This run uses the ASAP7 PDK with modified .lib files. The gates' delay, capacitance and power values were changed, so the results differ from those of the original ASAP7. The other PDK files (.lef, .gds, wire RC) are unchanged.

[src/rtl/sram_mon_pkg.sv]
// Shared types for the SRAM access monitors: the per-layer statistics record
// and the access classifier used by both single-port and two-port variants.
package sram_mon_pkg;

    localparam int unsigned MON_ADDR_W = 8;
    localparam int unsigned MON_CNT_W  = 16;
    localparam int unsigned MON_LID_W  = 8;

    typedef struct packed {
        logic [MON_LID_W-1:0]  lid;
        logic [MON_CNT_W-1:0]  rd_cnt;
        logic [MON_CNT_W-1:0]  wr_cnt;
        logic [MON_ADDR_W-1:0] amin;
        logic [MON_ADDR_W-1:0] amax;
        logic                  none;
    } sram_mon_rec_t;

    typedef enum logic [1:0] {
        AccNone  = 2'd0,
        AccRead  = 2'd1,
        AccWrite = 2'd2
    } acc_kind_e;

    // Write wins over read when both enables are set.
    function automatic acc_kind_e classify_access(input logic cs, input logic we,
                                                  input logic oe);
        acc_kind_e kind;
        kind = AccNone;
        if (cs && we) begin
            kind = AccWrite;
        end else if (cs && oe) begin
            kind = AccRead;
        end
        return kind;
    endfunction

endpackage

[src/rtl/sram_mon_rec_fifo.sv]
// Two-entry FIFO for monitor records; a push into a full FIFO is accepted
// when a pop frees the head slot on the same edge.
module sram_mon_rec_fifo #(
    parameter type T = logic
) (
    input  logic clk,
    input  logic rstn,
    input  logic push,
    input  T     din,
    output logic full,
    input  logic pop,
    output T     dout,
    output logic empty
);

    logic [1:0] r_cnt;
    logic       r_wptr;
    logic       r_rptr;
    T           r_slot0;
    T           r_slot1;

    logic w_do_pop;
    logic w_do_push;

    assign empty     = (r_cnt == 2'd0);
    assign full      = (r_cnt == 2'd2);
    assign w_do_pop  = pop & ~empty;
    assign w_do_push = push & (~full | w_do_pop);
    assign dout      = r_rptr ? r_slot1 : r_slot0;

    always_ff @(posedge clk or negedge rstn) begin
        if (!rstn) begin
            r_cnt   <= 2'd0;
            r_wptr  <= 1'b0;
            r_rptr  <= 1'b0;
            r_slot0 <= '0;
            r_slot1 <= '0;
        end else begin
            // When full, wptr == rptr, so a push+pop overwrites the slot being consumed.
            if (w_do_push) begin
                if (r_wptr) begin
                    r_slot1 <= din;
                end else begin
                    r_slot0 <= din;
                end
                r_wptr <= ~r_wptr;
            end
            if (w_do_pop) begin
                r_rptr <= ~r_rptr;
            end
            case ({w_do_push, w_do_pop})
                2'b10:   r_cnt <= r_cnt + 2'd1;
                2'b01:   r_cnt <= r_cnt - 2'd1;
                default: r_cnt <= r_cnt;
            endcase
        end
    end

endmodule

[src/rtl/sram_sp_access_mon.sv]
// Passive single-port SRAM monitor: per-layer read/write counts and address
// range, published as one record per layer close through a 2-entry FIFO.
module sram_sp_access_mon
    import sram_mon_pkg::*;
#(
    parameter int unsigned ADDR_WIDTH = MON_ADDR_W,
    parameter int unsigned CNT_WIDTH  = MON_CNT_W,
    parameter int unsigned LID_WIDTH  = MON_LID_W
) (
    input  logic                  clk,
    input  logic                  rstn,
    input  logic                  cs,
    input  logic                  we,
    input  logic                  oe,
    input  logic [ADDR_WIDTH-1:0] addr,
    input  logic                  layer_done,
    output logic                  rec_valid,
    input  logic                  rec_ready,
    output sram_mon_rec_t         rec,
    output logic [CNT_WIDTH-1:0]  drop_cnt,
    output logic                  ovf
);

    localparam logic [CNT_WIDTH-1:0] CNT_ONE = CNT_WIDTH'(1);
    localparam logic [LID_WIDTH-1:0] LID_ONE = LID_WIDTH'(1);

    logic                  r_cs;
    logic                  r_we;
    logic                  r_oe;
    logic [ADDR_WIDTH-1:0] r_addr;
    logic                  r_ld;
    logic                  r_ld_q;

    logic [CNT_WIDTH-1:0]  r_rd_cnt;
    logic [CNT_WIDTH-1:0]  r_wr_cnt;
    logic [ADDR_WIDTH-1:0] r_amin;
    logic [ADDR_WIDTH-1:0] r_amax;
    logic                  r_any;
    logic [LID_WIDTH-1:0]  r_lid;

    logic                  r_pend_valid;
    sram_mon_rec_t         r_pend_rec;
    logic [CNT_WIDTH-1:0]  r_drop_cnt;
    logic                  r_ovf;

    acc_kind_e             w_kind;
    logic                  w_hit;
    logic                  w_ld_rise;
    logic [CNT_WIDTH-1:0]  w_rd_nxt;
    logic [CNT_WIDTH-1:0]  w_wr_nxt;
    logic [ADDR_WIDTH-1:0] w_amin_nxt;
    logic [ADDR_WIDTH-1:0] w_amax_nxt;
    logic                  w_any_nxt;
    sram_mon_rec_t         w_close_rec;
    logic                  w_full;
    logic                  w_empty;
    logic                  w_pop;
    logic                  w_drop;

    always_ff @(posedge clk or negedge rstn) begin
        if (!rstn) begin
            r_cs   <= 1'b0;
            r_we   <= 1'b0;
            r_oe   <= 1'b0;
            r_addr <= '0;
            r_ld   <= 1'b0;
            r_ld_q <= 1'b0;
        end else begin
            r_cs   <= cs;
            r_we   <= we;
            r_oe   <= oe;
            r_addr <= addr;
            r_ld   <= layer_done;
            r_ld_q <= r_ld;
        end
    end

    assign w_ld_rise = r_ld & ~r_ld_q;

    always_comb begin
        w_kind     = classify_access(r_cs, r_we, r_oe);
        w_hit      = (w_kind != AccNone);
        w_rd_nxt   = r_rd_cnt;
        w_wr_nxt   = r_wr_cnt;
        if ((w_kind == AccRead) && (r_rd_cnt != '1)) begin
            w_rd_nxt = r_rd_cnt + CNT_ONE;
        end
        if ((w_kind == AccWrite) && (r_wr_cnt != '1)) begin
            w_wr_nxt = r_wr_cnt + CNT_ONE;
        end
        // amin/amax idle at '1 / 0 so the first access always replaces them.
        w_amin_nxt = (w_hit && (r_addr < r_amin)) ? r_addr : r_amin;
        w_amax_nxt = (w_hit && (r_addr > r_amax)) ? r_addr : r_amax;
        w_any_nxt  = r_any | w_hit;
    end

    // Closing record includes the access sampled alongside the layer_done rise.
    always_comb begin
        w_close_rec        = '0;
        w_close_rec.lid    = MON_LID_W'(r_lid);
        w_close_rec.rd_cnt = MON_CNT_W'(w_rd_nxt);
        w_close_rec.wr_cnt = MON_CNT_W'(w_wr_nxt);
        w_close_rec.amin   = MON_ADDR_W'(w_amin_nxt);
        w_close_rec.amax   = MON_ADDR_W'(w_amax_nxt);
        w_close_rec.none   = ~w_any_nxt;
    end

    always_ff @(posedge clk or negedge rstn) begin
        if (!rstn) begin
            r_rd_cnt <= '0;
            r_wr_cnt <= '0;
            r_amin   <= '1;
            r_amax   <= '0;
            r_any    <= 1'b0;
            r_lid    <= '0;
        end else if (w_ld_rise) begin
            r_rd_cnt <= '0;
            r_wr_cnt <= '0;
            r_amin   <= '1;
            r_amax   <= '0;
            r_any    <= 1'b0;
            r_lid    <= r_lid + LID_ONE;
        end else begin
            r_rd_cnt <= w_rd_nxt;
            r_wr_cnt <= w_wr_nxt;
            r_amin   <= w_amin_nxt;
            r_amax   <= w_amax_nxt;
            r_any    <= w_any_nxt;
        end
    end

    always_ff @(posedge clk or negedge rstn) begin
        if (!rstn) begin
            r_pend_valid <= 1'b0;
            r_pend_rec   <= '0;
        end else begin
            r_pend_valid <= w_ld_rise;
            if (w_ld_rise) begin
                r_pend_rec <= w_close_rec;
            end
        end
    end

    assign rec_valid = ~w_empty;
    assign w_pop     = rec_valid & rec_ready;
    assign w_drop    = r_pend_valid & w_full & ~w_pop;

    sram_mon_rec_fifo #(
        .T (sram_mon_rec_t)
    ) u_fifo (
        .clk   (clk),
        .rstn  (rstn),
        .push  (r_pend_valid),
        .din   (r_pend_rec),
        .full  (w_full),
        .pop   (w_pop),
        .dout  (rec),
        .empty (w_empty)
    );

    always_ff @(posedge clk or negedge rstn) begin
        if (!rstn) begin
            r_drop_cnt <= '0;
            r_ovf      <= 1'b0;
        end else if (w_drop) begin
            if (r_drop_cnt != '1) begin
                r_drop_cnt <= r_drop_cnt + CNT_ONE;
            end
            r_ovf <= 1'b1;
        end
    end

    assign drop_cnt = r_drop_cnt;
    assign ovf      = r_ovf;

endmodule

[config.mk]
export PLATFORM = asap7
export DESIGN_NAME = sram_sp_access_mon
export DESIGN_NICKNAME = d
export VERILOG_FILES = /design/src/rtl/sram_mon_pkg.sv /design/src/rtl/sram_mon_rec_fifo.sv /design/src/rtl/sram_sp_access_mon.sv
export SDC_FILE = /design/constraint.sdc
export NUM_CORES = 1
export LEC_CHECK = 0
export ABC_AREA = 0
export BC_NLDM_LIB_FILES = /design/modified/asap7sc7p5t_AO_RVT_FF_nldm_211120.lib /design/modified/asap7sc7p5t_INVBUF_RVT_FF_nldm_220122.lib /design/modified/asap7sc7p5t_OA_RVT_FF_nldm_211120.lib /design/modified/asap7sc7p5t_SIMPLE_RVT_FF_nldm_211120.lib /design/modified/asap7sc7p5t_SEQ_RVT_FF_nldm_220123.lib
export BUFFER_PORTS_ARGS = -buffer_cell BUFx2_ASAP7_75t_R
export CAP_MARGIN = 40
export CORE_AREA = 1 1 19.7 19.9
export CORNER = BC
export CTS_CLUSTER_DIAMETER = 30
export CTS_CLUSTER_SIZE = 12
export DETAILED_ROUTE_END_ITERATION = 8
export DIE_AREA = 0 0 20.7 20.9
export GPL_TIMING_DRIVEN = 0
export PLACE_DENSITY = 0.77
export RECOVER_POWER = 25
export SLEW_MARGIN = 20
export SYNTH_ARGS = -nofsm -noshare
export SYNTH_HDL_FRONTEND = slang
export SYNTH_SLANG_ARGS = --single-unit
[constraint.sdc]
# times in ps, capacitances in fF
create_clock -name clk -period 310 [get_ports clk]
set_input_delay 31 -clock clk [delete_from_list [all_inputs] [get_ports clk]]
set_output_delay 31 -clock clk [all_outputs]
set_load 1 [all_outputs]
[asap7_excerpts/config.mk]
# Some lines of asap7/config.mk
# The design's config.mk overrides what is set with ?=.
export DONT_USE_CELLS          = *x1p*_ASAP7* *xp*_ASAP7*
export DONT_USE_CELLS          += SDF* ICG*
export MIN_ROUTING_LAYER       ?= M2
export MIN_CLK_ROUTING_LAYER   ?= M4
export MAX_ROUTING_LAYER       ?= M7
[asap7_excerpts/tech.lef]
# Some lines of asap7/lef/asap7_tech_1x_201209.lef
LAYER M1
  TYPE ROUTING ;
  DIRECTION VERTICAL ;
  PITCH 0.036 ;
  WIDTH 0.018 ;
END M1
LAYER M2
  TYPE ROUTING ;
  DIRECTION HORIZONTAL ;
  WIDTH 0.018 ;
  PITCH 0.045 0.036 ;
END M2
LAYER M3
  TYPE ROUTING ;
  DIRECTION VERTICAL ;
  PITCH 0.036 ;
  WIDTH 0.018 ;
END M3
LAYER M4
  TYPE ROUTING ;
  DIRECTION HORIZONTAL ;
  PITCH 0.048 ;
  WIDTH 0.024 ;
END M4
LAYER M5
  TYPE ROUTING ;
  DIRECTION VERTICAL ;
  PITCH 0.048 ;
  WIDTH 0.024 ;
END M5
LAYER M6
  TYPE ROUTING ;
  DIRECTION HORIZONTAL ;
  PITCH 0.064 ;
  WIDTH 0.032 ;
END M6
LAYER M7
  TYPE ROUTING ;
  DIRECTION VERTICAL ;
  PITCH 0.064 ;
  WIDTH 0.032 ;
  TYPE ROUTING ;
  DIRECTION VERTICAL ;
END M7
# Some lines of asap7/lef/asap7sc7p5t_28_R_1x_220121a.lef
SITE asap7sc7p5t
  CLASS CORE ;
  SIZE 0.054 BY 0.270 ;
END asap7sc7p5t
[asap7_excerpts/setRC.tcl]
# Some lines of asap7/setRC.tcl
# Resistance in kohm and capacitance in fF, per um of wire. Final timing uses extracted values instead.
set_layer_rc -layer M2 -resistance 4.62311E-02 -capacitance 1.84542E-01
set_layer_rc -layer M3 -resistance 3.63251E-02 -capacitance 1.53955E-01
set_layer_rc -layer M4 -resistance 2.03083E-02 -capacitance 1.89434E-01
set_layer_rc -layer M5 -resistance 1.93005E-02 -capacitance 1.71593E-01
set_layer_rc -layer M6 -resistance 1.18619E-02 -capacitance 1.76146E-01
set_layer_rc -layer M7 -resistance 1.25311E-02 -capacitance 1.47030E-01
set_wire_rc -signal -resistance 3.23151E-02 -capacitance 1.73323E-01
set_wire_rc -clock -resistance 5.13971E-02 -capacitance 1.44549E-01
[asap7_excerpts/modified/cells.lib]
/* modified .lib: these are not the original PDK's values */
/* Excerpt of the modified library that the flow read. It holds, for a selection of cell families,
   the type with the most instances after synthesis (run 1). Some cells of the worst setup path
   after layout (run 1) are included. Delay tables are given for some arcs of that path, cut to the
   rows and columns near its slews and loads. Where several tables fit an arc's edges, the slowest
   sets its delay; tables that set no delay on this path are left out. Further tables are examples,
   with their first few index points only. All files have the units and conditions of the first.
   Other cells, attributes and tables are omitted. */
/* /design/modified/asap7sc7p5t_AO_RVT_FF_nldm_211120.lib (modified) */
library (asap7sc7p5t_AO_RVT_FF_nldm_211120) {
  delay_model : table_lookup;
  capacitive_load_unit (1,ff);
  leakage_power_unit : "1pW";
  time_unit : "1ps";
  voltage_unit : "1V";
  nom_voltage : 0.77;
  lu_table_template (delay_template_7x7_x1) {
    variable_1 : input_net_transition;
    variable_2 : total_output_net_capacitance;
  }
  cell (AO211x2_ASAP7_75t_R) {
    area : 0.23328;
    pin (Y) {
      direction : output;
      function : "(A1 * A2) + (B) + (C)";
      timing () {
        related_pin : "C";
        timing_sense : positive_unate;
        timing_type : combinational;
        when : "(A1 * !A2 * !B)";
        cell_rise (delay_template_7x7_x1) {
          index_1 ("10, 20, 40");
          index_2 ("2.88, 5.76, 11.52, 23.04");
          values ( \
            "31.9873, 38.9482, 51.6929, 76.324", \
            "36.7482, 43.7138, 56.4215, 81.1031", \
            "44.1454, 51.2336, 64.1311, 88.7978" \
          );
        }
      }
    }
    pin (A1) {
      direction : input;
      capacitance : 1.23881;
      rise_capacitance : 1.2195;
      fall_capacitance : 1.23881;
    }
    pin (A2) {
      direction : input;
      capacitance : 1.17389;
      rise_capacitance : 1.16274;
      fall_capacitance : 1.17389;
    }
    pin (B) {
      direction : input;
      capacitance : 1.12069;
      rise_capacitance : 1.1017;
      fall_capacitance : 1.12069;
    }
    pin (C) {
      direction : input;
      capacitance : 1.17064;
      rise_capacitance : 1.17064;
      fall_capacitance : 1.16815;
    }
  }
  cell (AOI21x1_ASAP7_75t_R) {
    area : 0.11664;
    leakage_power () {
      value : 141.387;
    }
    pin (Y) {
      direction : output;
      function : "(!A1 * !B) + (!A2 * !B)";
    }
    pin (A1) {
      direction : input;
      capacitance : 1.53734;
      rise_capacitance : 1.51687;
      fall_capacitance : 1.53734;
    }
    pin (A2) {
      direction : input;
      capacitance : 1.35131;
      rise_capacitance : 1.35016;
      fall_capacitance : 1.35131;
    }
    pin (B) {
      direction : input;
      capacitance : 1.53961;
      rise_capacitance : 1.53961;
      fall_capacitance : 1.53652;
    }
  }
}
/* /design/modified/asap7sc7p5t_INVBUF_RVT_FF_nldm_220122.lib (modified) */
library (asap7sc7p5t_INVBUF_RVT_FF_nldm_211120) {
  lu_table_template (delay_template_7x7_x1) {
    variable_1 : input_net_transition;
    variable_2 : total_output_net_capacitance;
  }
  cell (BUFx2_ASAP7_75t_R) {
    area : 0.0729;
    leakage_power () {
      value : 152.213;
    }
    pin (Y) {
      direction : output;
      function : "A";
    }
    pin (A) {
      direction : input;
      capacitance : 0.54819;
      rise_capacitance : 0.54819;
      fall_capacitance : 0.547871;
    }
  }
  cell (BUFx6f_ASAP7_75t_R) {
    area : 0.1458;
    pin (Y) {
      direction : output;
      function : "A";
      timing () {
        related_pin : "A";
        timing_sense : positive_unate;
        timing_type : combinational;
        cell_rise (delay_template_7x7_x1) {
          index_1 ("40, 80");
          index_2 ("2.88, 5.76");
          values ( \
            "19.5141, 21.342", \
            "24.1986, 26.135" \
          );
        }
      }
    }
    pin (A) {
      direction : input;
      capacitance : 1.2665;
      rise_capacitance : 1.2665;
      fall_capacitance : 1.26314;
    }
  }
  cell (INVx1_ASAP7_75t_R) {
    area : 0.04374;
    leakage_power () {
      value : 32.29;
    }
    pin (Y) {
      direction : output;
      function : "!A";
      timing () {
        related_pin : "A";
        timing_sense : negative_unate;
        timing_type : combinational;
        cell_rise (delay_template_7x7_x1) {
          index_1 ("5, 10");
          index_2 ("0.72, 1.44");
          values ( \
            "9.72983, 13.4295", \
            "12.4987, 16.5799" \
          );
        }
      }
    }
    pin (A) {
      direction : input;
      capacitance : 0.752088;
      rise_capacitance : 0.752046;
      fall_capacitance : 0.752088;
    }
  }
}
/* /design/modified/asap7sc7p5t_OA_RVT_FF_nldm_211120.lib (modified) */
library (asap7sc7p5t_OA_RVT_FF_nldm_211120) {
  lu_table_template (delay_template_7x7_x1) {
    variable_1 : input_net_transition;
    variable_2 : total_output_net_capacitance;
  }
  power_lut_template (power_template_7x7_x1) {
    variable_1 : input_transition_time;
    variable_2 : total_output_net_capacitance;
  }
  cell (OA21x2_ASAP7_75t_R) {
    area : 0.10206;
    leakage_power () {
      value : 101.818;
    }
    pin (Y) {
      direction : output;
      function : "(A1 * B) + (A2 * B)";
      timing () {
        related_pin : "A1";
        timing_sense : positive_unate;
        timing_type : combinational;
        cell_rise (delay_template_7x7_x1) {
          index_1 ("5, 10, 20");
          index_2 ("1.44, 2.88");
          values ( \
            "23.6701, 27.5", \
            "25.8819, 29.7126", \
            "30.1224, 33.9137" \
          );
        }
      }
      internal_power () {
        related_pin : "B";
        when : "(!A1 * A2)";
        rise_power (power_template_7x7_x1) {
          index_1 ("5, 10");
          index_2 ("1.44, 2.88, 5.76");
          values ( \
            "0.19899, 0.208199, 0.218461", \
            "0.193583, 0.202181, 0.212988" \
          );
        }
      }
    }
    pin (A1) {
      direction : input;
      capacitance : 0.785313;
      rise_capacitance : 0.774852;
      fall_capacitance : 0.785313;
    }
    pin (A2) {
      direction : input;
      capacitance : 0.823582;
      rise_capacitance : 0.823582;
      fall_capacitance : 0.823495;
    }
    pin (B) {
      direction : input;
      capacitance : 0.808128;
      rise_capacitance : 0.808128;
      fall_capacitance : 0.79915;
    }
  }
}
/* /design/modified/asap7sc7p5t_SIMPLE_RVT_FF_nldm_211120.lib (modified) */
library (asap7sc7p5t_SIMPLE_RVT_FF_nldm_250407) {
  lu_table_template (delay_template_7x7) {
    variable_1 : input_net_transition;
    variable_2 : total_output_net_capacitance;
  }
  power_lut_template (power_template_7x7) {
    variable_1 : input_transition_time;
    variable_2 : total_output_net_capacitance;
  }
  cell (AND2x4_ASAP7_75t_R) {
    area : 0.1458;
    pin (Y) {
      direction : output;
      function : "(A * B)";
      timing () {
        related_pin : "A";
        timing_sense : positive_unate;
        timing_type : combinational;
        cell_rise (delay_template_7x7) {
          index_1 ("20, 40, 80");
          index_2 ("2.88, 5.76");
          values ( \
            "32.6607, 37.5373", \
            "37.3704, 42.3419", \
            "43.6678, 48.7763" \
          );
        }
      }
    }
    pin (A) {
      direction : input;
      capacitance : 1.15086;
      rise_capacitance : 1.15086;
      fall_capacitance : 1.12779;
    }
    pin (B) {
      direction : input;
      capacitance : 1.10905;
      rise_capacitance : 1.10708;
      fall_capacitance : 1.10905;
    }
  }
  cell (AND3x1_ASAP7_75t_R) {
    area : 0.08748;
    cell_leakage_power : 101.882;
    leakage_power () {
      value : 101.882;
    }
    pin (Y) {
      direction : output;
      function : "(A * B * C)";
    }
    pin (A) {
      direction : input;
      capacitance : 0.666388;
      rise_capacitance : 0.66547;
      fall_capacitance : 0.666388;
    }
    pin (B) {
      direction : input;
      capacitance : 0.624696;
      rise_capacitance : 0.624696;
      fall_capacitance : 0.613302;
    }
    pin (C) {
      direction : input;
      capacitance : 0.658325;
      rise_capacitance : 0.658325;
      fall_capacitance : 0.646148;
    }
  }
  cell (MAJx2_ASAP7_75t_R) {
    area : 0.13122;
    cell_leakage_power : 113.849;
    leakage_power () {
      value : 113.849;
    }
    pin (Y) {
      direction : output;
      function : "(A * B) + (A * C) + (B * C)";
      timing () {
        related_pin : "A";
        timing_sense : positive_unate;
        timing_type : combinational;
        cell_rise (delay_template_7x7) {
          index_1 ("5, 10, 20");
          index_2 ("1.44, 2.88, 5.76");
          values ( \
            "17.918, 20.6902, 25.4325", \
            "19.4753, 22.2432, 26.974", \
            "22.5558, 25.3155, 30.0352" \
          );
        }
      }
    }
    pin (A) {
      direction : input;
      capacitance : 0.673291;
      rise_capacitance : 0.673291;
      fall_capacitance : 0.672979;
    }
    pin (B) {
      direction : input;
      capacitance : 1.27571;
      rise_capacitance : 1.26444;
      fall_capacitance : 1.27571;
    }
    pin (C) {
      direction : input;
      capacitance : 1.0986;
      rise_capacitance : 1.096;
      fall_capacitance : 1.0986;
    }
  }
  cell (NAND2x1_ASAP7_75t_R) {
    area : 0.08748;
    cell_leakage_power : 80.3251;
    leakage_power () {
      value : 80.3251;
    }
    pin (Y) {
      direction : output;
      function : "(!A) + (!B)";
      timing () {
        related_pin : "A";
        timing_sense : negative_unate;
        timing_type : combinational;
        cell_rise (delay_template_7x7) {
          index_1 ("5, 10");
          index_2 ("0.72, 1.44");
          values ( \
            "13.8038, 17.3678", \
            "16.7213, 20.3066" \
          );
        }
      }
      internal_power () {
        related_pin : "B";
        rise_power (power_template_7x7) {
          index_1 ("5, 10");
          index_2 ("0.72, 1.44, 2.88");
          values ( \
            "0.271942, 0.29732, 0.320541", \
            "0.248027, 0.270045, 0.295656" \
          );
        }
      }
    }
    pin (A) {
      direction : input;
      capacitance : 1.35951;
      rise_capacitance : 1.35951;
      fall_capacitance : 1.31709;
    }
    pin (B) {
      direction : input;
      capacitance : 1.36149;
      rise_capacitance : 1.35946;
      fall_capacitance : 1.36149;
    }
  }
  cell (NOR2x1_ASAP7_75t_R) {
    area : 0.08748;
    cell_leakage_power : 57.7999;
    leakage_power () {
      value : 57.7999;
    }
    pin (Y) {
      direction : output;
      function : "(!A * !B)";
      timing () {
        related_pin : "A";
        timing_sense : negative_unate;
        timing_type : combinational;
        cell_rise (delay_template_7x7) {
          index_1 ("5, 10, 20");
          index_2 ("0.72, 1.44, 2.88");
          values ( \
            "9.33562, 11.9348, 17.0185", \
            "11.0125, 13.6947, 18.8038", \
            "13.1729, 16.3707, 22.0478" \
          );
        }
      }
    }
    pin (A) {
      direction : input;
      capacitance : 1.23107;
      rise_capacitance : 1.18961;
      fall_capacitance : 1.23107;
    }
    pin (B) {
      direction : input;
      capacitance : 1.24773;
      rise_capacitance : 1.24773;
      fall_capacitance : 1.24552;
    }
  }
  cell (OR3x1_ASAP7_75t_R) {
    area : 0.08748;
    cell_leakage_power : 80.8154;
    leakage_power () {
      value : 80.8154;
    }
    pin (Y) {
      direction : output;
      function : "(A) + (B) + (C)";
      timing () {
        related_pin : "A";
        timing_sense : positive_unate;
        timing_type : combinational;
        cell_rise (delay_template_7x7) {
          index_1 ("5, 10");
          index_2 ("0.72, 1.44");
          values ( \
            "10.9841, 13.2727", \
            "12.5314, 14.8229" \
          );
        }
      }
    }
    pin (A) {
      direction : input;
      capacitance : 0.666769;
      rise_capacitance : 0.666769;
      fall_capacitance : 0.665516;
    }
    pin (B) {
      direction : input;
      capacitance : 0.625451;
      rise_capacitance : 0.613489;
      fall_capacitance : 0.625451;
    }
    pin (C) {
      direction : input;
      capacitance : 0.659193;
      rise_capacitance : 0.645826;
      fall_capacitance : 0.659193;
    }
  }
  cell (TIEHIx1_ASAP7_75t_R) {
    area : 0.04374;
    cell_leakage_power : 1.15889;
    leakage_power () {
      value : 1.15889;
    }
    pin (H) {
      direction : output;
      function : "1";
    }
  }
  cell (XNOR2x2_ASAP7_75t_R) {
    area : 0.16038;
    cell_leakage_power : 158.996;
    leakage_power () {
      value : 158.996;
    }
    pin (Y) {
      direction : output;
      function : "(A * B) + (!A * !B)";
      timing () {
        related_pin : "A";
        timing_sense : non_unate;
        timing_type : combinational;
        cell_rise (delay_template_7x7) {
          index_1 ("10, 20, 40, 80");
          index_2 ("1.44, 2.88, 5.76");
          values ( \
            "26.7067, 29.4795, 34.4408", \
            "29.1737, 31.943, 36.9172", \
            "32.7242, 35.4931, 40.4653", \
            "37.8317, 40.6072, 45.5859" \
          );
        }
      }
    }
    pin (A) {
      direction : input;
      capacitance : 1.3528;
      rise_capacitance : 1.34479;
      fall_capacitance : 1.3528;
    }
    pin (B) {
      direction : input;
      capacitance : 1.26792;
      rise_capacitance : 1.26792;
      fall_capacitance : 1.14777;
    }
  }
}
/* /design/modified/asap7sc7p5t_SEQ_RVT_FF_nldm_220123.lib (modified) */
library (asap7sc7p5t_SEQ_RVT_FF_nldm_220123) {
  lu_table_template (delay_template_7x7) {
    variable_1 : input_net_transition;
    variable_2 : total_output_net_capacitance;
  }
  power_lut_template (passive_power_template_7x1) {
    variable_1 : input_transition_time;
  }
  cell (DFFASRHQNx1_ASAP7_75t_R) {
    area : 0.37908;
    leakage_power () {
      value : 224.992;
    }
    pin (QN) {
      direction : output;
      function : "IQN";
      timing () {
        related_pin : "CLK";
        timing_sense : non_unate;
        timing_type : rising_edge;
        cell_fall (delay_template_7x7) {
          index_1 ("10, 20");
          index_2 ("2.88, 5.76, 11.52");
          values ( \
            "53.124, 63.7174, 80.8061", \
            "56.209, 66.803, 83.8888" \
          );
        }
      }
    }
    pin (CLK) {
      direction : input;
      capacitance : 0.548436;
      rise_capacitance : 0.548436;
      fall_capacitance : 0.548224;
      internal_power () {
        when : "(!D * !RESETN * !SETN * !QN)";
        rise_power (passive_power_template_7x1) {
          index_1 ("5, 10, 20");
          values ( \
            "0.36795, 0.362626, 0.357469" \
          );
        }
      }
    }
    pin (D) {
      direction : input;
      capacitance : 0.679538;
      rise_capacitance : 0.679538;
      fall_capacitance : 0.676357;
    }
    pin (RESETN) {
      direction : input;
      capacitance : 0.875171;
      rise_capacitance : 0.875171;
      fall_capacitance : 0.87233;
    }
    pin (SETN) {
      direction : input;
      capacitance : 1.26926;
      rise_capacitance : 1.2667;
      fall_capacitance : 1.26926;
    }
    ff (IQN,IQNN) {
      clear : "!SETN";
      clocked_on : "CLK";
      next_state : "!D";
      preset : "!RESETN";
    }
  }
}
Results with the modified .lib:
# After elaboration in Yosys (flattened, before gate mapping)
# Cells that the tools add are included.
[word_totals] ff_bits=263 in_bits=15
[op_classes] add_sub_neg=6 n_lt_le_gt_ge=2 eq_ne=8 n_mux=13 bitwise=15 reduce_logical=12
[ops] op="two-way mux 16 bit" count=4
[ops] op="two-way mux 57 bit" count=1
[ops] op="adder 16 x 1 -> 16 bit (second input constant)" count=3
[ops] op="inequality test 16 bit (second input constant)" count=3
[ops] op="two-way mux 8 bit" count=4
[ops] op="adder 8 x 1 -> 8 bit (second input constant)" count=1
[ops] op="> comparator 8 bit" count=1
[ops] op="< comparator 8 bit" count=1
[ops] op="inverter 1 bit" count=7
[ops] op="bitwise AND 1 bit" count=6
[ops] op="== test 2 bit (second input constant)" count=3
[ops] op="logical AND 1 bit" count=6
[ops] op="AND reduction 2 bit" count=3
[ops] op="== test 2 x 1 -> 1 bit (second input constant)" count=2
[ops] op="case mux 2 bit (2 select lines)" count=1
[ops] op="nonzero test 2 bit" count=2
[ops] op="adder 2 x 1 -> 2 bit (second input constant)" count=1
[ops] op="logical NOT 2 bit" count=1
[ops] op="two-way mux 1 bit" count=2
[ops] op="two-way mux 2 bit" count=1
[ops] op="bitwise OR 1 bit" count=2
[ops] op="subtractor 2 x 1 -> 2 bit (second input constant)" count=1

# Longest topological paths before layout
# Gate-level depths: netlist (run 1).
[depth] word_depth=8 ltp_mapped=8 depth_no_buf=6

# Hierarchy
# A second synthesis (run 1) with hierarchy kept.
[unflattened] cells_unflattened=1253 hier_area_um2=191.523
[by_module_without_submodules] mod="sram_sp_access_mon" n_inst=1 cells_per_inst=670 area_each_um2=104.757
[by_module_without_submodules] mod="sram_mon_rec_fifo" n_inst=1 cells_per_inst=583 area_each_um2=86.766

# Worst setup path before layout (run 1)
# OpenSTA, ideal clock, no wires.
[synth_path] path_type="register -> register" startpoint="reg r_addr[6]" endpoint="reg r_amax[6]" setup_ps=16.7 arrival_time_ps=315.4 t_required_ps=293.3 slack_ps=-22.1 path_stages_with_launch=8 path_buffers=1 cell_sequence="DFFASRHQNx1 > XNOR2x2 > AND4x2 > NAND2x1 > AO211x2 > NAND2x2 > BUFx3 > OA211x2"
[synth_via] elab_chain_cells=4
[synth_lines] item="start: declaration" line="sram_sp_access_mon.sv:30" text="logic [ADDR_WIDTH-1:0] r_addr;"
[synth_lines] item="start signal: assignment" line="sram_sp_access_mon.sv:72" text="r_addr <= addr;"
[synth_lines] item="> comparator 8 bit" line="sram_sp_access_mon.sv:93" text="w_amax_nxt = (w_hit && (r_addr > r_amax)) ? r_addr : r_amax;"
[synth_lines] item="logical AND 1 bit" line="sram_sp_access_mon.sv:93"
[synth_lines] item="two-way mux 8 bit *" line="sram_sp_access_mon.sv:93"
[synth_lines] item="two-way mux 8 bit *" line="sram_sp_access_mon.sv:116" text="end else if (w_ld_rise) begin"
[synth_lines] item="end signal: assignment" line="sram_sp_access_mon.sv:127" text="r_amax <= w_amax_nxt;"
[synth_lines] item="end: declaration" line="sram_sp_access_mon.sv:37" text="logic [ADDR_WIDTH-1:0] r_amax;"
# Mark *: on every way between the ends. The rest lies on a longest branch, timed or not.
# A chain may end at the register's enable or synchronous reset.

# Final worst setup path (run 1)
[layout_path] startpoint="reg r_addr[6]" endpoint="reg r_pend_rec[1] (netlist name)"
[layout_via] elab_chain_cells=3
[layout_lines] item="> comparator 8 bit" line="sram_sp_access_mon.sv:93"
[layout_lines] item="logical AND 1 bit" line="sram_sp_access_mon.sv:93"
[layout_lines] item="two-way mux 8 bit" line="sram_sp_access_mon.sv:93"
[layout_lines] item="end signal: assignment" line="sram_sp_access_mon.sv:139" text="r_pend_rec <= w_close_rec;"
[layout_lines] item="end: declaration" line="sram_sp_access_mon.sv:42" text="sram_mon_rec_t r_pend_rec;"
# Every way passes these cells.

# The excerpt's cells in the synthesized netlist (run 1)
[synth_cell_usage] cell_type="DFFASRHQNx1" count=263 total_area_um2=99.698
[synth_cell_usage] cell_type="NAND2x1" count=124 total_area_um2=10.848
[synth_cell_usage] cell_type="OA21x2" count=121 total_area_um2=12.349
[synth_cell_usage] cell_type="INVx1" count=117 total_area_um2=5.118
[synth_cell_usage] cell_type="AND3x1" count=77 total_area_um2=6.736
[synth_cell_usage] cell_type="AOI21x1" count=71 total_area_um2=8.281
[synth_cell_usage] cell_type="BUFx2" count=67 total_area_um2=4.884
[synth_cell_usage] cell_type="NOR2x1" count=50 total_area_um2=4.374
[synth_cell_usage] cell_type="OR3x1" count=30 total_area_um2=2.624
[synth_cell_usage] cell_type="XNOR2x2" count=28 total_area_um2=4.491
[synth_cell_usage] cell_type="AO211x2" count=2 total_area_um2=0.467
[synth_cell_usage] cell_type="BUFx6f" count=2 total_area_um2=0.292
[synth_cell_usage] cell_type="AND2x4" count=1 total_area_um2=0.146
[synth_cell_usage] cell_type="MAJx2" count=1 total_area_um2=0.131
[synth_cell_usage] cell_type="TIEHIx1" count=1 total_area_um2=0.044
[synth_cell_usage] cell_type="other types (22)" count=248 total_area_um2=28.737
[synth_cell_usage] cell_type="total" count=1203 total_area_um2=189.219

# Slew, load and delay along the final worst setup path (run 1)
# Extracted parasitics: loads include the wires, and delays are computed at the effective capacitance, not at the whole load.
[layout_path_start] path_type="register -> register" launch_clock_arrival_ps=74.3
[layout_path_arcs] cell_type="DFFASRHQNx1" pins="CLK -> QN" edge_in_out="rise -> fall" input_wire_delay_ps=0.0 input_transition_ps=13.0 output_load_fF=4.35 cell_delay_ps=59.2
[layout_path_arcs] cell_type="XNOR2x2" pins="A -> Y" edge_in_out="fall -> rise" input_wire_delay_ps=0.7 input_transition_ps=39.4 output_load_fF=0.89 cell_delay_ps=31.5
[layout_path_arcs] cell_type="AND4x2" pins="C -> Y" edge_in_out="rise -> rise" input_wire_delay_ps=0.1 input_transition_ps=9.4 output_load_fF=3.60 cell_delay_ps=60.6
[layout_path_arcs] cell_type="AND2x4" pins="A -> Y" edge_in_out="rise -> rise" input_wire_delay_ps=0.2 input_transition_ps=36.7 output_load_fF=1.24 cell_delay_ps=33.8
[layout_path_arcs] cell_type="AO211x2" pins="C -> Y" edge_in_out="rise -> rise" input_wire_delay_ps=0.1 input_transition_ps=12.4 output_load_fF=7.70 cell_delay_ps=44.1
[layout_path_arcs] cell_type="BUFx6f" pins="A -> Y" edge_in_out="rise -> rise" input_wire_delay_ps=0.3 input_transition_ps=46.2 output_load_fF=4.36 cell_delay_ps=21.0
[layout_path_arcs] cell_type="AND4x1" pins="C -> Y" edge_in_out="rise -> rise" input_wire_delay_ps=0.7 input_transition_ps=9.8 output_load_fF=1.47 cell_delay_ps=48.3
[layout_path_arcs] cell_type="AOI221x1" pins="C -> Y" edge_in_out="rise -> fall" input_wire_delay_ps=0.2 input_transition_ps=30.2 output_load_fF=0.75 cell_delay_ps=22.0
[layout_capture] arrival_time_ps=397.2 t_required_ps=372.6 slack_ps=-24.6

Results with the modified .lib:
==> out/qor.yml, run 1 <==
outcome: "finished with violations"
violations: "setup timing"
syn_inst: 1203
async_flop_share_pct: 100
grt_overflow: 0
synth_compound_area_share_pct: 19.0
grt.busiest_layer: "M2"
grt_usage_pct: 10.5
slew-limit-headroom_pct: 13.1
drtPass1Iterations: 4
synthesis.area_sq_um: 189
worst_pin_slew_ps: 278
grt_max_degree: 79
syn-mean-instance-area_sq_um: 0.157
tns_ps: -340
drv_slew: 0
synth-seq-cells: 263
endpoint_kind: "register"
synth_xor_area_share_pct: 4.08
critical_path_class: "reg2reg"
grt_util_m4_pct: 1.62
use_m2_pct: 24.5
synth_comb_area_leader: "compound AO/OA/AOI/OAI gates"
cts_max_level: 1
rows: 69
r2r_start: "r_addr[6]"
cp-endpoint: "r_pend_rec[1]"
m3_length_um: 2010
synth_cell_types: 37
ant_nets: 0
die_area_sq_um: 433
clock_sinks: 263
route.m4.wl_um: 373
m3_usage_pct: 23.3
start_util_pct: 54.5
gp_congestion: 0.574
cts_tree: "built"
drive_gt1_share_pct: 33.6
layout.nets: 1703
ys_warn_count: 1
wire_per_inst_um: 2.07
yosys_most_used_dff: "DFFASRHQNx1"
final-setup-viol-count: 32
min_path_type: "in2async"
synthToLayoutAreaGrowth_pct: 19.1
dp_hpwl_um: 2660
die_x_um: 20.7
placed_cells_incl_taps: 1694
worst_slack_ps: -24.6
fin_crit_sh_pct: 108
vias_per_cell: 6.97
max_freq_ghz: 2.99
cts_buffers: 25
cts_root_buffer: "BUFx4"
p_leak_nw: 144
hold_viol: 0
drc: 0
grt_pass1_vias: 11700
io_pins: 90
ys_seq_area_share_pct: 52.7
drt_iter0_markers: 283
rr_worst_depth: 7
wl_um: 3780
ir_drop_mv: 6.68
cp_max_fo: 7
skew_ps: 5.57
vias: 12700
clk_path_buf_depth: 3
synthAdderAreaFrac_pct: 0.0693
worst_setup_path_start_kind: "register"
synth-simple-area-share_pct: 18.2
arrival_ps: 397
rsz0062_at_grt: "true"
cap_violations: 0
powerDensity_nw_per_um2: 20700
n_antenna_cell: 0
cts.clk_slew.worst_paths_ps: 14
io_buffers: 88
worstPathRequired_ps: 373
wl_m2_um: 1310
fin_cells: 1826
worst_r2r_endpoint: "r_pend_rec[1]"
core_sq_um: 347
min_period_ps: 335
clk_latency_ps: 76
reg2reg_slack_ps: -25
die_h_um: 20.9
worstSetupStartpoint: "r_addr[6]"
grt_pass1_wl_um: 5960
==> layout make-up <==
type                            instances  area (sq um)
Fill cell                            1810           122
Sequential cell                       263          99.7
Multi-Input combinational cell        743          78.6
Timing Repair Buffer                  196          15.8
Tie cell                              263          11.5
Buffer                                 76          6.02
Inverter                              120          5.39
Clock buffer                           26          4.23
Tap cell                              138          4.02
Clock inverter                          1        0.0583
==> state kept, by name, indices dropped and copies added, names as in the netlist, 2 cells and up <==
register / flops
drop_cnt: 16
r_addr: 8
r_amax: 8
r_amin: 8
r_lid: 8
r_pend_rec: 57
r_rd_cnt: 16
r_wr_cnt: 16
u_fifo.r_cnt: 2
u_fifo.r_slot0: 57
u_fifo.r_slot1: 57
==> power breakdown <==
part / total, mW / leakage [nW] / switching, mW / internal, mW
combinational: 1.81 / 102 / 0.994 / 0.817
clock: 0.682 / 6.37 / 0.419 / 0.263
sequential: 2.17 / 35.8 / 0.335 / 1.83
==> worst min path at each step <==
stage | slack [ps] | endpoint | startpoint
6_report | 10 | u_fifo.r_slot1[25] | rstn
5_1_grt | 9 | u_fifo.r_slot1[25] | rstn
4_1_cts | 3 | u_fifo.r_slot0[24] | rstn
3_5_place_dp | 32 | r_addr[5] | addr[5]
3_3_place_gp | 32 | r_addr[5] | addr[5]
2_1_floorplan | 3 | r_amin[0] | rstn
==> what timing repair did <==
| action | in CTS | in global routing |
|---|---|---|
| gates resized for setup | 9 | 8 |
| hold buffers | 65 | 0 |
| endpoints found under the hold margin | 124 | 0 |
| pin swaps | 28 | 7 |
| endpoints found under the setup margin | 125 | 37 |
| setup buffers | 25 | 11 |
| gates cloned | 2 | 0 |
==> cell usage in the layout (no fill, tap or decap), drive strengths merged, types with 3 or more instances in the layout <==
| cell type | count |
|---|---|
| AO22 | 3 |
| AO221 | 3 |
| OA211 | 12 |
| OR3 | 30 |
| AO21 | 57 |
| DFFASRHQN | 263 |
| BUF | 298 |
| TIEHI | 263 |
| OAI21 | 16 |
| AND2 | 48 |
| NAND2 | 125 |
| OA21 | 121 |
| OR4 | 26 |
| OR2 | 7 |
| XOR2 | 18 |
| AO31 | 16 |
| OR5 | 5 |
| NOR3 | 3 |
| AND4 | 11 |
| AND3 | 77 |
| NOR2 | 50 |
| INV | 121 |
| AOI221 | 8 |
| AOI21 | 71 |
| XNOR2 | 30 |
==> routing by layer <==
metal | vias up | part of all wire, %
M5 | 0 | 2.4
M3 | 788 | 53
M6 | 0 | 0
M4 | 98 | 9.9
M2 | 7153 | 35
M1 | 4686 | -
M7 | - | 0
==> cell usage after synthesis (2+ instances only) <==
cell / number / area, sq um
OR2x2: 7 / 0.612
AO31x2: 16 / 3.73
XOR2x2: 18 / 2.89
XNOR2x2: 28 / 4.49
OA211x2: 12 / 1.40
BUFx2: 67 / 4.88
NAND2x1: 124 / 10.8
BUFx4f: 2 / 0.233
AOI21x1: 71 / 8.28
OR5x1: 5 / 0.583
OAI21x1: 16 / 1.87
AO211x2: 2 / 0.467
AND3x1: 77 / 6.74
OA21x2: 121 / 12.3
AND2x2: 47 / 4.11
OR3x1: 30 / 2.62
AND4x2: 2 / 0.233
AO21x1: 57 / 4.99
AOI22x1: 2 / 0.292
XNOR2x1: 2 / 0.350
AOI221x1: 8 / 1.63
BUFx6f: 2 / 0.292
INVx1: 117 / 5.12
BUFx3: 5 / 0.437
NOR2x1: 50 / 4.37
DFFASRHQNx1: 263 / 99.7
AO221x1: 3 / 0.437
OR4x1: 26 / 2.65
AO22x1: 3 / 0.394
AND4x1: 9 / 0.919
NOR3x1: 3 / 0.481
INVx2: 3 / 0.175
==> metrics by stage <==
stage	hold slack (ps)	power [mW]	worst slack [ps]	utilization (%)	instance area (sq um)
2_1_floorplan	2.63	3.52	-12.1	-	201
3_3_place_gp	31.6	3.95	-242	60.9	211
3_5_place_dp	31.7	3.96	-57.7	61.2	212
4_1_cts	2.71	4.66	-21.6	64.6	224
5_1_grt	8.58	4.81	-28.9	64.9	225
6_report	9.88	4.66	-24.6	64.9	225
==> worst max-delay path: stages, from the launching register on <==
cell         delay (ps)
DFFASRHQNx1          59
XNOR2x2              32
AND4x2               61
AND2x4               34
AO211x2              44
BUFx6f               21
AND4x1               48
AOI221x1             22
==> kinds of logic after synthesis <==
kind of cell | count (synthesis)
flip-flops | 263
XOR/XNOR | 48
other | 1
buffers and inverters | 196
AO/OA/AOI/OAI | 312
adder cells (fa/ha/maj) | 1
AND/OR/NAND/NOR | 382
No activity file was read; power rests on OpenSTA's default activity.
==> run 2, diff against run 1 <==
- GPL_TIMING_DRIVEN: 0 -> not set
Results with the modified .lib:
==> run 2 against run 1 <==
Against the previous run:
- the flow finishes with violations (slew limit, setup timing)
- cell area decreased by 0.60%
- sequential cell count did not move
- setup slack better by 14 ps
- sequential share of layout area grew 0.26 points
- critical path type unchanged
- largest power group unchanged
==> out/qor.yml, run 2 (synthesized netlist as in run 1, its figures left out) <==
worst_pin_slew_ps: 346
top_regs: "r_pend_rec (57), u_fifo.r_slot0 (57), u_fifo.r_slot1 (57)"
fin_crit_sh_pct: 103
crit_family: "simple AND/OR/NAND/NOR gates"
postLayoutCellArea_sq_um: 224
die_area_sq_um: 433
worstPathRequired_ps: 368
path_cells: "XNOR2x1 -> AND4x2 -> BUFx3 -> NAND2x2 -> AO211x2 -> BUFx6f -> NAND2x2 -> BUFx6f -> OA211x2"
grt.busiest_layer: "M2"
die_h_um: 20.9
endpoint_kind: "register"
rows: 69
cts_root_buffer: "BUFx4"
violations: "slew limit, setup timing"
outcome: "finished with violations"
die_x_um: 20.7
placed_cells_incl_taps: 1702
drv_slew: 30
dp_hpwl_um: 2380
final_cell_mix: "DFFASRHQNx1 (263), TIEHIx1 (263), BUFx2 (156)"
ir_drop_mv: 6.45
p_leak_nw: 145
grt_pass1_vias: 11500
cts_max_level: 1
cp-endpoint: "r_amax[0]"
min_period_ps: 320
grt_util_m4_pct: 1.67
vias: 12500
vias_per_cell: 6.95
io_buffers: 89
worst_setup_path_start_kind: "register"
r2r_start: "r_addr[4]"
worstSetupStartpoint: "r_addr[4]"
reg2reg_slack_ps: -10
clock_sinks: 263
synthToLayoutAreaGrowth_pct: 18.4
drtPass1Iterations: 6
cts_buffers: 25
skew_ps: 5.59
grt_overflow: 0
io_pins: 90
core_sq_um: 347
wl_um: 3460
slowest_stage: "AND4x2"
critical_path_class: "reg2reg"
m3_usage_pct: 20.9
path_depth: 9
cts.clk_slew.worst_paths_ps: 14
wire_per_inst_um: 1.92
use_m2_pct: 23.0
layout.nets: 1676
rr_worst_depth: 9
n_antenna_cell: 0
path_buf_inv: 3
hold_viol: 0
grt_max_degree: 70
drt_iter0_markers: 351
grt_usage_pct: 9.67
nFillCells: 1688
ant_nets: 0
drive_gt1_share_pct: 32.5
drc: 0
placed_area_sq_um: 214
fin_cells: 1798
clk_latency_ps: 75
grt_pass1_wl_um: 5620
cp_max_fo: 8
cts_tree: "built"
gp_congestion: 0.554
slew-limit-headroom_pct: -8.23
max_freq_ghz: 3.12
worst_slack_ps: -10.4
powerDensity_nw_per_um2: 20700
max_stage_delay_ps: 61
cap_violations: 0
worst_r2r_endpoint: "r_amax[0]"
min_path_type: "in2reg"
rsz0062_at_grt: "true"
clk_path_buf_depth: 3
start_util_pct: 54.5
final-setup-viol-count: 16
p_total_mw: 4.63
arrival_ps: 378
-- run 2: cell count changes in the layout (fill, tap and decap cells not counted), sizes merged --
cell,change
BUF,-27
INV,-1
-- run 2: cell type report --
type,count,area (sq um),area share (%)
Timing Repair Buffer,245,20.5,9.17
Inverter,120,5.38,2.40
Sequential cell,263,99.7,44.5
Clock buffer,26,4.23,1.89
Tap cell,138,4.02,1.80
Multi-Input combinational cell,743,78.6,35.1
Tie cell,263,11.5,5.14
-- run 2: where the power goes --
| group | internal, mW | total, mW | leakage [nW] | switching, mW |
|---|---|---|---|---|
| Sequential | 1.83 | 2.17 | 35.8 | 0.337 |
| Combinational | 0.826 | 1.79 | 103 | 0.959 |
| Clock | 0.262 | 0.679 | 6.34 | 0.418 |
-- run 2: how the worst min path moves through the flow --
stage	startpoint	endpoint	slack, ps	cells past startpoint
after floorplan	rstn	r_amin[0]	3	0
after global placement	addr[5]	r_addr[5]	32	1
after detailed placement	addr[5]	r_addr[5]	32	1
after CTS	addr[3]	r_addr[3]	0.4	5
after global routing	addr[2]	r_addr[2]	0.2	5
final	addr[2]	r_addr[2]	5	5
-- run 2: routing by layer --
layer,routed length (um),up-vias
M3,1800,698
M6,0,0
M4,325,91
M7,0,-
M2,1260,7081
M1,-,4630
M5,77,0
-- run 2: worst min-delay path: cells and delay by family --
family / cells / cell delay, ps
buffers and inverters: 5 / 62
-- run 2: per-stage QoR --
step                setup WS [ps]  util [%]  hold slack [ps]  TNS, ps
global route                -16.2      64.5            0.233     -199
CTS                         -8.06      64.6            0.358    -74.2
detailed placement          -10.8      61.8             31.7     -197
floorplan                   -12.1         -             2.63    -92.7
global placement            -10.1      61.8             31.7     -115
finish                      -10.4      64.5             4.99     -104
-- run 2: what timing repair did --
action | CTS | global route
hold endpoints to repair | 91 | 1
endpoints found under the setup margin | 41 | 55
hold buffers | 59 | 1
pin swaps | 13 | 22
setup buffers | 8 | 2
==> run 3, diff against run 2 <==
- SKIP_CTS_REPAIR_TIMING: not set -> 1
Results with the modified .lib:
==> run 3 against run 2 <==
Against the previous run:
- the flow finishes with violations (setup timing)
- critical path depth is 2 lower
- sequential power hardly changed
- worst hold slack hardly changed
- die area stayed put
- clock skew hardly changed
- sequential cell count stayed put
- cell area hardly changed
- first-iteration DRC count is 14% lower
- global-route usage is 0.38 points lower
- final cell count hardly changed
- utilization hardly changed
- sequential share of layout area hardly changed
- critical path type unchanged
- critical endpoint is now r_pend_rec[2]
- highest routed layer unchanged
==> out/qor.yml, run 3 (synthesized netlist as in run 1, its figures left out) <==
outcome: "finished with violations"
violations: "setup timing"
layout.nets: 1675
top_regs: "r_pend_rec (57), u_fifo.r_slot0 (57), u_fifo.r_slot1 (57)"
p_total_mw: 4.62
worst_slack_ps: -11.2
placed_area_sq_um: 214
pre_cts_slack_ps: -10.8
min_path_type: "in2reg"
rr_worst_depth: 7
cap_violations: 0
die_area_sq_um: 433
worst_setup_path_start_kind: "register"
grt_pass1_wl_um: 5420
cts_root_buffer: "BUFx4"
cts.clk_slew.worst_paths_ps: 14
postLayoutCellArea_sq_um: 224
arrival_ps: 382
drc: 0
gp_congestion: 0.554
final_cell_mix: "DFFASRHQNx1 (263), TIEHIx1 (263), BUFx2 (155)"
worstPathRequired_ps: 371
cts_max_level: 1
worst_pin_slew_ps: 250
fin_crit_sh_pct: 104
cts_buffers: 25
m3_usage_pct: 20.0
drv_slew: 0
wire_per_inst_um: 1.90
ant_nets: 0
grt_util_m4_pct: 1.65
cp-endpoint: "r_pend_rec[2]"
drtPass1Iterations: 4
cp_max_fo: 8
hold_slack_ps: 5.02
vias_per_cell: 6.91
die_h_um: 20.9
skew_ps: 5.56
rsz0062_at_grt: "true"
start_util_pct: 54.5
endpoint_kind: "register"
final-setup-viol-count: 20
io_buffers: 89
min_period_ps: 321
nFillCells: 1693
hold_viol: 0
critical_path_class: "reg2reg"
clk_path_buf_depth: 3
die_x_um: 20.7
rows: 69
synthToLayoutAreaGrowth_pct: 18.3
drive_gt1_share_pct: 32.4
cts_tree: "built"
grt_max_degree: 84
grt_pass1_vias: 11100
grt_usage_pct: 9.29
grt_overflow: 0
drt_iter0_markers: 303
wl_um: 3410
vias: 12400
grt.busiest_layer: "M2"
ir_drop_mv: 6.48
use_m2_pct: 22.0
dp_hpwl_um: 2380
utilization_pct: 64.5
powerDensity_nw_per_um2: 20700
max_freq_ghz: 3.11
clock_sinks: 263
clk_latency_ps: 75
slew-limit-headroom_pct: 21.9
n_antenna_cell: 0
worst_r2r_endpoint: "r_pend_rec[2]"
worstSetupStartpoint: "r_amax[7]"
r2r_start: "r_amax[7]"
reg2reg_slack_ps: -11
core_sq_um: 347
io_pins: 90
p_leak_nw: 145
[run 3: power breakdown]
group	internal (mW)	switching [mW]
Sequential	1.83	0.338
Clock	0.262	0.418
Combinational	0.824	0.954
[run 3: how the worst min path moves through the flow]
| stage | to | cells past startpoint | from |
|---|---|---|---|
| after floorplan | r_amin[0] | 0 | rstn |
| after global placement | r_addr[5] | 1 | addr[5] |
| after detailed placement | r_addr[5] | 1 | addr[5] |
| after CTS | r_addr[5] | 1 | addr[5] |
| after global routing | r_addr[2] | 5 | addr[2] |
| final | r_addr[2] | 5 | addr[2] |
[run 3: through the flow]
stage | setup TNS, ps | std cells
finish | -80.8 | 1797
detailed placement | -197 | 1702
global placement | -115 | 1702
CTS | -394 | 1728
floorplan | -92.7 | 1465
global route | -224 | 1797
[run 3: layout make-up]
class                   count  area (sq um)  share of cell area, %
clock buffers              26          4.23                   1.89
well taps                 138          4.02                   1.80
inverters                 120          5.38                   2.40
tie cells                 263          11.5                   5.14
flip-flops and latches    263          99.7                   44.5
multi-input cells         743          78.5                   35.1
repair buffers            244          20.5                   9.17
[run 3: critical path, stage by stage, from the launching register on]
cell and delay (ps):
DFFASRHQNx1 60, XNOR2x1 24, AND4x2 62, AND2x4 34, AO211x2 31, BUFx3 22, AND4x1 49, AOI221x1 23
[run 3: per-layer routing]
metal / wire [um] / share of wire, %
M5: 76 / 2.2
M2: 1240 / 36
M4: 318 / 9.3
M7: 0 / 0
M6: 0 / 0
M3: 1770 / 52
